### src/rtl/cfg_reg_bank_loader_if.sv
// ---------------------------------------------------------------------------
// cfg_reg_bank_loader_if
//
// Host register-write handshake into the configuration register loader.
// A write is transferred on the rising edge where i_wr_valid and o_wr_ready
// are both high (and the loader is clock-enabled). The host must hold
// i_wr_valid and the payload until that edge.
//
// Signals:
//   i_wr_valid  host -> loader  write request
//   o_wr_ready  loader -> host  loader can accept a write
//   i_wr_ch     host -> loader  target channel
//   i_wr_reg    host -> loader  target register within the channel
//   i_wr_data   host -> loader  write data
//
// Modports: master = host side, slave = loader side.
// ---------------------------------------------------------------------------
interface cfg_reg_bank_loader_if #(
    parameter int CH_WIDTH   = 1,
    parameter int REG_WIDTH  = 6,
    parameter int DATA_WIDTH = 25
);
    logic                  i_wr_valid;
    logic                  o_wr_ready;
    logic [CH_WIDTH-1:0]   i_wr_ch;
    logic [REG_WIDTH-1:0]  i_wr_reg;
    logic [DATA_WIDTH-1:0] i_wr_data;

    modport master (
        output i_wr_valid,
        output i_wr_ch,
        output i_wr_reg,
        output i_wr_data,
        input  o_wr_ready
    );

    modport slave (
        input  i_wr_valid,
        input  i_wr_ch,
        input  i_wr_reg,
        input  i_wr_data,
        output o_wr_ready
    );
endinterface

### src/rtl/cfg_reg_bank_loader.sv
// ---------------------------------------------------------------------------
// cfg_reg_bank_loader
//
// Drives the write port (port B) of the multi-camera configuration register
// BRAM. After reset it fills every channel's register slice with defaults
// derived from the camera geometry, then arbitrates host register writes and
// per-channel default reloads onto the write port. Port A belongs to the
// register readers and is not touched here.
//
// Defaults (same for every channel, zero-extended):
//   reg 0 = 2^CAM_PIXEL-1, reg 1 = 2^CAM_LINE-1, all others 0.
// BRAM address = ch*REGS_PER_CH + reg.
//
// Ports:
//   clk           system clock, rising edge
//   i_reset_n     asynchronous active-low reset
//   i_enable      clock enable; nothing advances on edges with i_enable=0
//                 (the BRAM port B enable must be tied to this same signal)
//   i_reload      restore defaults of channel i_reload_ch (honoured in IDLE)
//   i_reload_ch   channel to reload
//   wr_if         host write handshake (slave modport)
//   o_addr        port-B address
//   o_data        port-B write data
//   o_we          port-B write enable
//   o_configured  initial fill complete
//   o_err         sticky: illegal host write or illegal reload channel seen
//
// Build option:
//   CFG_REG_WRLOCK_EN  when defined, host writes to registers 0 and 1 are
//                      rejected as illegal; reloads still restore them.
// ---------------------------------------------------------------------------
module cfg_reg_bank_loader #(
    parameter int CHANNELS    = 2,
    parameter int REGS_PER_CH = 44,
    parameter int ADDR_WIDTH  = 7,
    parameter int DATA_WIDTH  = 25,
    parameter int CAM_LINE    = 9,
    parameter int CAM_PIXEL   = 10,
    parameter int CH_WIDTH    = 1,
    parameter int REG_WIDTH   = 6
) (
    input  logic                  clk,
    input  logic                  i_reset_n,
    input  logic                  i_enable,
    input  logic                  i_reload,
    input  logic [CH_WIDTH-1:0]   i_reload_ch,
    cfg_reg_bank_loader_if.slave  wr_if,
    output logic [ADDR_WIDTH-1:0] o_addr,
    output logic [DATA_WIDTH-1:0] o_data,
    output logic                  o_we,
    output logic                  o_configured,
    output logic                  o_err
);
    // Counter widths carry one spare bit so the terminal value
    // (total words, or words per channel) is representable.
    localparam int CW       = ADDR_WIDTH + 1;
    localparam int RW       = REG_WIDTH + 1;
    localparam int CHW1     = CH_WIDTH + 1;
    localparam int CH_SLOTS = 1 << CH_WIDTH;

    localparam logic [CW-1:0]   TOTAL_C     = CW'(CHANNELS * REGS_PER_CH);
    localparam logic [RW-1:0]   REGS_C      = RW'(REGS_PER_CH);
    localparam logic [RW-1:0]   REGS_LAST_C = RW'(REGS_PER_CH - 1);
    localparam logic [CHW1-1:0] CHANS_C     = CHW1'(CHANNELS);
    localparam logic [DATA_WIDTH-1:0] DEF_PIXEL = DATA_WIDTH'((2 ** CAM_PIXEL) - 1);
    localparam logic [DATA_WIDTH-1:0] DEF_LINE  = DATA_WIDTH'((2 ** CAM_LINE) - 1);

    typedef enum logic [1:0] {
        ST_INIT_ALL,
        ST_IDLE,
        ST_WRITE,
        ST_INIT_CH
    } state_t;

    function automatic logic [DATA_WIDTH-1:0] def_word(input logic [RW-1:0] r);
        if (r == RW'(0)) begin
            return DEF_PIXEL;
        end else if (r == RW'(1)) begin
            return DEF_LINE;
        end else begin
            return '0;
        end
    endfunction

    // Base address of every channel slice; slots past CHANNELS are only
    // reachable through illegal indices, which are rejected before use.
    logic [ADDR_WIDTH-1:0] ch_base [CH_SLOTS];

    for (genvar gi = 0; gi < CH_SLOTS; gi++) begin : g_ch_base
        assign ch_base[gi] = ADDR_WIDTH'(gi * REGS_PER_CH);
    end

    state_t                state_q, state_d;
    logic [CW-1:0]         fill_cnt_q, fill_cnt_d;
    logic [RW-1:0]         reg_cnt_q, reg_cnt_d;
    logic [ADDR_WIDTH-1:0] base_q, base_d;
    logic [ADDR_WIDTH-1:0] addr_q, addr_d;
    logic [DATA_WIDTH-1:0] data_q, data_d;
    logic                  we_q, we_d;
    logic                  ready_q, ready_d;
    logic                  configured_q, configured_d;
    logic                  err_q, err_d;

    logic                  reload_ch_ok;
    logic                  host_ch_ok;
    logic                  host_reg_ok;
    logic                  host_ok;
    logic [ADDR_WIDTH-1:0] host_addr;
    logic [ADDR_WIDTH-1:0] reload_addr;

    assign reload_ch_ok = {1'b0, i_reload_ch} < CHANS_C;
    assign host_ch_ok   = {1'b0, wr_if.i_wr_ch} < CHANS_C;
    assign host_reg_ok  = {1'b0, wr_if.i_wr_reg} < REGS_C;

`ifdef CFG_REG_WRLOCK_EN
    // Geometry registers 0 and 1 are owned by the loader in this build.
    assign host_ok = host_ch_ok && host_reg_ok && ({1'b0, wr_if.i_wr_reg} >= RW'(2));
`else
    assign host_ok = host_ch_ok && host_reg_ok;
`endif

    assign host_addr   = ch_base[wr_if.i_wr_ch] + ADDR_WIDTH'(wr_if.i_wr_reg);
    assign reload_addr = base_q + ADDR_WIDTH'(reg_cnt_q);

    always_comb begin
        state_d      = state_q;
        fill_cnt_d   = fill_cnt_q;
        reg_cnt_d    = reg_cnt_q;
        base_d       = base_q;
        addr_d       = addr_q;
        data_d       = data_q;
        we_d         = 1'b0;
        ready_d      = 1'b0;
        configured_d = configured_q;
        err_d        = err_q;

        case (state_q)
            ST_INIT_ALL: begin
                if (fill_cnt_q == TOTAL_C) begin
                    state_d      = ST_IDLE;
                    ready_d      = 1'b1;
                    configured_d = 1'b1;
                    reg_cnt_d    = '0;
                end else begin
                    we_d       = 1'b1;
                    addr_d     = fill_cnt_q[ADDR_WIDTH-1:0];
                    data_d     = def_word(reg_cnt_q);
                    fill_cnt_d = fill_cnt_q + CW'(1);
                    // reg_cnt_q tracks the register index inside the
                    // current channel so defaults need no division.
                    reg_cnt_d  = (reg_cnt_q == REGS_LAST_C) ? '0 : reg_cnt_q + RW'(1);
                end
            end

            ST_IDLE: begin
                ready_d = 1'b1;
                if (i_reload && !reload_ch_ok) begin
                    err_d = 1'b1;
                end
                if (i_reload && reload_ch_ok) begin
                    // First word of the slice goes out on the accepting edge.
                    state_d   = ST_INIT_CH;
                    ready_d   = 1'b0;
                    we_d      = 1'b1;
                    base_d    = ch_base[i_reload_ch];
                    addr_d    = ch_base[i_reload_ch];
                    data_d    = def_word('0);
                    reg_cnt_d = RW'(1);
                end else if (wr_if.i_wr_valid) begin
                    if (host_ok) begin
                        state_d = ST_WRITE;
                        ready_d = 1'b0;
                        we_d    = 1'b1;
                        addr_d  = host_addr;
                        data_d  = wr_if.i_wr_data;
                    end else begin
                        // Handshake still completes; the word is dropped.
                        err_d = 1'b1;
                    end
                end
            end

            ST_WRITE: begin
                state_d = ST_IDLE;
                ready_d = 1'b1;
            end

            ST_INIT_CH: begin
                if (reg_cnt_q == REGS_C) begin
                    state_d   = ST_IDLE;
                    ready_d   = 1'b1;
                    reg_cnt_d = '0;
                end else begin
                    we_d      = 1'b1;
                    addr_d    = reload_addr;
                    data_d    = def_word(reg_cnt_q);
                    reg_cnt_d = reg_cnt_q + RW'(1);
                end
            end

            default: begin
                state_d = ST_INIT_ALL;
            end
        endcase
    end

    always_ff @(posedge clk or negedge i_reset_n) begin
        if (!i_reset_n) begin
            state_q      <= ST_INIT_ALL;
            fill_cnt_q   <= '0;
            reg_cnt_q    <= '0;
            base_q       <= '0;
            addr_q       <= '0;
            data_q       <= '0;
            we_q         <= 1'b0;
            ready_q      <= 1'b0;
            configured_q <= 1'b0;
            err_q        <= 1'b0;
        end else if (i_enable) begin
            state_q      <= state_d;
            fill_cnt_q   <= fill_cnt_d;
            reg_cnt_q    <= reg_cnt_d;
            base_q       <= base_d;
            addr_q       <= addr_d;
            data_q       <= data_d;
            we_q         <= we_d;
            ready_q      <= ready_d;
            configured_q <= configured_d;
            err_q        <= err_d;
        end
    end

    assign o_addr           = addr_q;
    assign o_data           = data_q;
    assign o_we             = we_q;
    assign o_configured     = configured_q;
    assign o_err            = err_q;
    assign wr_if.o_wr_ready = ready_q;
endmodule

### src/flat_wrapper.sv
// flat-port wrapper written by rule: the top's interface ports become plain ports
module cfg_reg_bank_loader_flat 
#(
    parameter int CHANNELS    = 2,
    parameter int REGS_PER_CH = 44,
    parameter int ADDR_WIDTH  = 7,
    parameter int DATA_WIDTH  = 25,
    parameter int CAM_LINE    = 9,
    parameter int CAM_PIXEL   = 10,
    parameter int CH_WIDTH    = 1,
    parameter int REG_WIDTH   = 6
)
  (clk, i_reset_n, i_enable, i_reload, i_reload_ch, o_addr, o_data, o_we, o_configured, o_err, wr_if_i_wr_valid, wr_if_i_wr_ch, wr_if_i_wr_reg, wr_if_i_wr_data, wr_if_o_wr_ready);
  cfg_reg_bank_loader_if #(.CH_WIDTH(CH_WIDTH), .REG_WIDTH(REG_WIDTH), .DATA_WIDTH(DATA_WIDTH)) wr_if_i ();
  input  logic clk;
  input  logic i_reset_n;
  input  logic i_enable;
  input  logic i_reload;
  input  logic [CH_WIDTH-1:0] i_reload_ch;
  output logic [ADDR_WIDTH-1:0] o_addr;
  output logic [DATA_WIDTH-1:0] o_data;
  output logic o_we;
  output logic o_configured;
  output logic o_err;
  input wire logic [$bits(wr_if_i.i_wr_valid)-1:0] wr_if_i_wr_valid;
  input wire logic [$bits(wr_if_i.i_wr_ch)-1:0] wr_if_i_wr_ch;
  input wire logic [$bits(wr_if_i.i_wr_reg)-1:0] wr_if_i_wr_reg;
  input wire logic [$bits(wr_if_i.i_wr_data)-1:0] wr_if_i_wr_data;
  output wire logic [$bits(wr_if_i.o_wr_ready)-1:0] wr_if_o_wr_ready;
  assign wr_if_i.i_wr_valid = wr_if_i_wr_valid;
  assign wr_if_i.i_wr_ch = wr_if_i_wr_ch;
  assign wr_if_i.i_wr_reg = wr_if_i_wr_reg;
  assign wr_if_i.i_wr_data = wr_if_i_wr_data;
  assign wr_if_o_wr_ready = wr_if_i.o_wr_ready;
  cfg_reg_bank_loader #(.CHANNELS(CHANNELS), .REGS_PER_CH(REGS_PER_CH), .ADDR_WIDTH(ADDR_WIDTH), .DATA_WIDTH(DATA_WIDTH), .CAM_LINE(CAM_LINE), .CAM_PIXEL(CAM_PIXEL), .CH_WIDTH(CH_WIDTH), .REG_WIDTH(REG_WIDTH)) u_core (.clk(clk), .i_reset_n(i_reset_n), .i_enable(i_enable), .i_reload(i_reload), .i_reload_ch(i_reload_ch), .wr_if(wr_if_i), .o_addr(o_addr), .o_data(o_data), .o_we(o_we), .o_configured(o_configured), .o_err(o_err));
endmodule
### config.mk
export PLATFORM = asap7
export DESIGN_NAME = cfg_reg_bank_loader_flat
export DESIGN_NICKNAME = d
export VERILOG_FILES = /design/src/rtl/cfg_reg_bank_loader_if.sv /design/src/rtl/cfg_reg_bank_loader.sv /design/src/flat_wrapper.sv
export SDC_FILE = /design/constraint.sdc
export NUM_CORES = 1
export LEC_CHECK = 0
export ABC_CLOCK_PERIOD_IN_PS = 460
export BUFFER_PORTS_ARGS = -buffer_cell BUFx2_ASAP7_75t_R
export CAP_MARGIN = 10
export CELL_PAD_IN_SITES_DETAIL_PLACEMENT = 1
export CELL_PAD_IN_SITES_GLOBAL_PLACEMENT = 1
export CORE_MARGIN = 1
export CORE_UTILIZATION = 47
export CORNER = TC
export CTS_CLUSTER_SIZE = 8
export DETAILED_ROUTE_END_ITERATION = 16
export PLACE_DENSITY_LB_ADDON = 0.1
export SYNTH_ARGS = -nofsm -noshare
export SYNTH_HDL_FRONTEND = slang
export SYNTH_SLANG_ARGS = --single-unit
### constraint.sdc
# times in ps, capacitances in fF
create_clock -name clk -period 460 [get_ports clk]
set_clock_uncertainty 10 [all_clocks]
set_input_delay 92 -clock clk [delete_from_list [all_inputs] [get_ports clk]]
set_output_delay 92 -clock clk [all_outputs]
set_load 3 [all_outputs]
==> results.rst <==
.. list-table::
   :header-rows: 1

   * - Metric
     - Value
   * - Run status
     - finished clean
   * - Cell count of the worst hold path
     - 2
   * - Netlist cell types
     - 34
   * - Post-route DRC
     - 0
   * - CTS Buf Count
     - 5
   * - Number of max-slew violations in the final report
     - 0
   * - Die X
     - 11.85 um
   * - Yosys warnings
     - 1
   * - Mean routed wirelength per cell
     - 1.959 um
   * - Upper clock frequency limit
     - 2484 MHz
   * - Number of endpoints with negative hold slack in the final report
     - 0
   * - Starting utilization of the core area
     - 47.99%
   * - Remaining antenna violation count
     - 0
   * - Area of the die
     - 140.4 um2
   * - Portion of the clock cycle consumed by the worst path in the final layout
     - 87.50%
   * - All-Layer GR Usage
     - 8.894%
   * - Root buf cell
     - BUFx2_ASAP7_75t_R
   * - Clock tree from TritonCTS
     - built
   * - Fill cell instance count of the final layout
     - 724
   * - Total setup violations reported at the end of the flow
     - 0
   * - Remaining Overflow, GRT
     - 0
   * - Max Root-Sink Buffers
     - 2
   * - Synthesized area divided by synthesized cell count
     - 0.1407 um2
   * - Synthesized netlist cell count
     - 324
   * - Min Tclk post-route
     - 402.5 ps
   * - CP Data Arrival Time
     - 435 ps
   * - CP startpoint
     - u_core.reg_cnt_q[3]$_DFFE_PN0P_
   * - Height of the die
     - 11.85 um
   * - Levels on crit path
     - 5
   * - Number of placement rows
     - 36
   * - Worst Reg2Reg Path Length in Cells
     - 5
   * - DP Cell Count
     - 503
   * - Source-to-sink clock delay at the later pin of the worst-skew pair
     - 60 ps
   * - Category of the most critical setup path
     - reg -> reg
   * - I/O pin cnt
     - 74
   * - GPL Wtd Cong
     - 0.5632
   * - Top_reg_cell synth
     - DFFASRHQNx1_ASAP7_75t_R
   * - Final cell utilization of the core
     - 57.37%
   * - Async SR Flop Fraction
     - 100.0%
   * - Relative area change from synthesis to final layout
     - 19.54%
   * - Headroom to the max-slew limit
     - 25.68%
   * - Startpoint types
     - flop
   * - IO buf count
     - 73
   * - Ratio of cells with drive above 1 in the final layout
     - 43.05%
   * - Setup bufs post-CTS
     - 0
   * - Pin count of the biggest net entering global routing
     - 55
   * - Final-stage net count
     - 476
   * - Core footprint
     - 95.00 um2
   * - Highest cell delay on the worst timing path
     - 96 ps
   * - Crit path capture type
     - flop
   * - Classification of the worst-slack hold path
     - in -> reg
   * - Sequential cell area fraction in the yosys report
     - 44.90%
   * - H-tree depth
     - 2
   * - Cell Area, Synth
     - 45.59 um2
   * - Cell breakdown of the critical path
     - OR2x2 -> OR5x1 -> AO22x2 -> NOR2x2 -> OA31x2
   * - CTS resizes
     - 0
   * - Worst path required time
     - 493 ps
   * - Crit-path leading delay family
     - simple AND/OR/NAND/NOR gates
   * - Slowest stage cell on the critical path
     - DFFASRHQNx1_ASAP7_75t_R
   * - Number of buffers and inverters on the critical path
     - 0
   * - Hold slack
     - 42.27 ps
   * - Worst-case register-to-register setup slack
     - 57 ps
   * - Setup repair after global routing missed its margin
     - no
   * - Drt pass-1 iters
     - 4
   * - Post-layout instance count excluding filler cells
     - 511
   * - Final-layout setup total negative slack
     - 0 ps
   * - Initial drt markers
     - 146
   * - Number of clock sinks seen by CTS
     - 54
   * - Worst vdd rail ir drop
     - 3.160 mV
   * - Worst reg2reg startpoint
     - u_core.reg_cnt_q[3]$_DFFE_PN0P_
   * - Count of state elements after synthesis
     - 54
   * - Total number of vias
     - 3354
   * - Total of hold buffers inserted after clock tree synthesis
     - 0
   * - Post-Route WL
     - 1.001 mm
   * - Post-DP HPWL
     - 772 um
   * - Min-delay src
     - i_reload_ch
   * - Measured slew at the worst slew-check pin
     - 237.8 ps
   * - Global-route wire length before repair
     - 1.608 mm
   * - Power per cell area
     - 12000 mW/mm2
   * - Worst Path Max Fanout
     - 32
   * - Total inserted antenna cells
     - 0
   * - Post-CTS clock slew at the launch and capture registers of the worst setup and hold paths
     - 50 ps
   * - Vias in the first global route
     - 3262
   * - Leakage
     - 0.03978 uW
   * - Via density per instance
     - 6.564
   * - Max cap viols
     - 0
-- area by class of cell --
class                      count  area [um2]  area share (%)
tie                           54       2.362           4.334
tap                           72       2.100           3.852
clock buffer                   7      0.7436           1.364
inverter                      53       2.333           4.280
sequential                    54       20.47           37.56
clock inverter                 1     0.08748          0.1605
multi-input combinational    192       20.65           37.88
timing repair buffer          78       5.759           10.57
-- synthesized netlist by cell type, types with 6 or more instances --
cell type	count	area (um2)
OA211x2_ASAP7_75t_R	19	2.216
NAND2x1_ASAP7_75t_R	7	0.6124
AND3x1_ASAP7_75t_R	7	0.6124
OAI21x1_ASAP7_75t_R	7	0.8165
AO21x1_ASAP7_75t_R	23	2.012
OR2x2_ASAP7_75t_R	9	0.7873
XNOR2x2_ASAP7_75t_R	10	1.604
DFFASRHQNx1_ASAP7_75t_R	54	20.47
AND2x2_ASAP7_75t_R	10	0.8748
AO21x2_ASAP7_75t_R	15	1.531
AO32x1_ASAP7_75t_R	7	0.8165
XOR2x2_ASAP7_75t_R	6	0.9623
OA21x2_ASAP7_75t_R	29	2.960
INVx1_ASAP7_75t_R	52	2.274
OR3x1_ASAP7_75t_R	14	1.225
BUFx2_ASAP7_75t_R	16	1.166
-- per-stage QoR --
stage / worst slack (ps) / total power, uW / cell area, um2
4_1_cts: 67.15 / 656.9 / 54.50
3_3_place_gp: 80.80 / 580.7 / 53.67
3_5_place_dp: 76.89 / 585.9 / 53.67
5_1_grt: 45.52 / 678.8 / 54.50
2_1_floorplan: 151.4 / 530.2 / 47.91
6_report: 57.49 / 653.8 / 54.50
-- layout by cell type (no fill, tap or decap), types with 2 or more instances in the layout --
master,instances
OAI21x1_ASAP7_75t_R,7
BUFx3_ASAP7_75t_R,5
AO21x1_ASAP7_75t_R,23
AO21x2_ASAP7_75t_R,15
XOR2x2_ASAP7_75t_R,6
INVx1_ASAP7_75t_R,52
AND2x2_ASAP7_75t_R,10
NAND2x1_ASAP7_75t_R,7
OR4x1_ASAP7_75t_R,4
AO22x1_ASAP7_75t_R,2
DFFASRHQNx1_ASAP7_75t_R,54
XNOR2x2_ASAP7_75t_R,10
TIEHIx1_ASAP7_75t_R,54
OR2x2_ASAP7_75t_R,9
OA211x2_ASAP7_75t_R,19
BUFx2_ASAP7_75t_R,78
AO221x1_ASAP7_75t_R,5
OA21x2_ASAP7_75t_R,29
AOI21x1_ASAP7_75t_R,2
AO32x1_ASAP7_75t_R,7
OR5x1_ASAP7_75t_R,3
NOR2x1_ASAP7_75t_R,4
AND3x1_ASAP7_75t_R,7
OR3x1_ASAP7_75t_R,14
AND4x1_ASAP7_75t_R,2
-- path summary, 6_finish.rpt --
check / end
max: u_core.o_addr[2]$_DFFE_PN0P_
max in group asynchronous: u_core.o_data[11]$_DFFE_PN0P_
max reg2reg: u_core.o_addr[2]$_DFFE_PN0P_
min in group asynchronous: u_core.o_data[17]$_DFFE_PN0P_
min reg2reg: u_core.o_configured$_DFFE_PN0P_
min: u_core.base_q[3]$_DFFE_PN0P_
-- state kept, by name (all words and copies together), names as in the netlist --
register	count
u_core.o_we	1
u_core.base_q	1
u_core.o_data	25
u_core.o_err	1
u_core.reg_cnt_q	7
u_core.o_configured	1
u_core.state_q	2
u_core.fill_cnt_q	8
u_core.wr_if.o_wr_ready	1
u_core.o_addr	7
-- where the power goes --
| part | leakage [uW] | internal (uW) | switching, uW | total, uW |
|---|---|---|---|---|
| sequential | 0.00885 | 179 | 33.7 | 213 |
| combinational | 0.0299 | 189 | 179 | 368 |
| clock | 0.000989 | 28.7 | 44.2 | 72.9 |
-- cells by family after synthesis --
family                    count (synthesis)  synth area share (%)
buffers and inverters                    77                 9.722
and+or+nand+nor                          63                 12.82
AOI/OAI and AO/OA                       113                 26.83
DFF                                      54                 44.90
other                                     1               0.09594
xor gates and xnor gates                 16                 5.628
-- metal layers --
layer	up-vias	routed length, um	track usage, %
M2	1850	360	19.16
M6	0	0	0
M3	175	509	19.28
M5	0	53	2.861
M7	-	0	0
M4	54	76	1.977
M1	1275	-	-
Power figures use the tool's default switching activity.
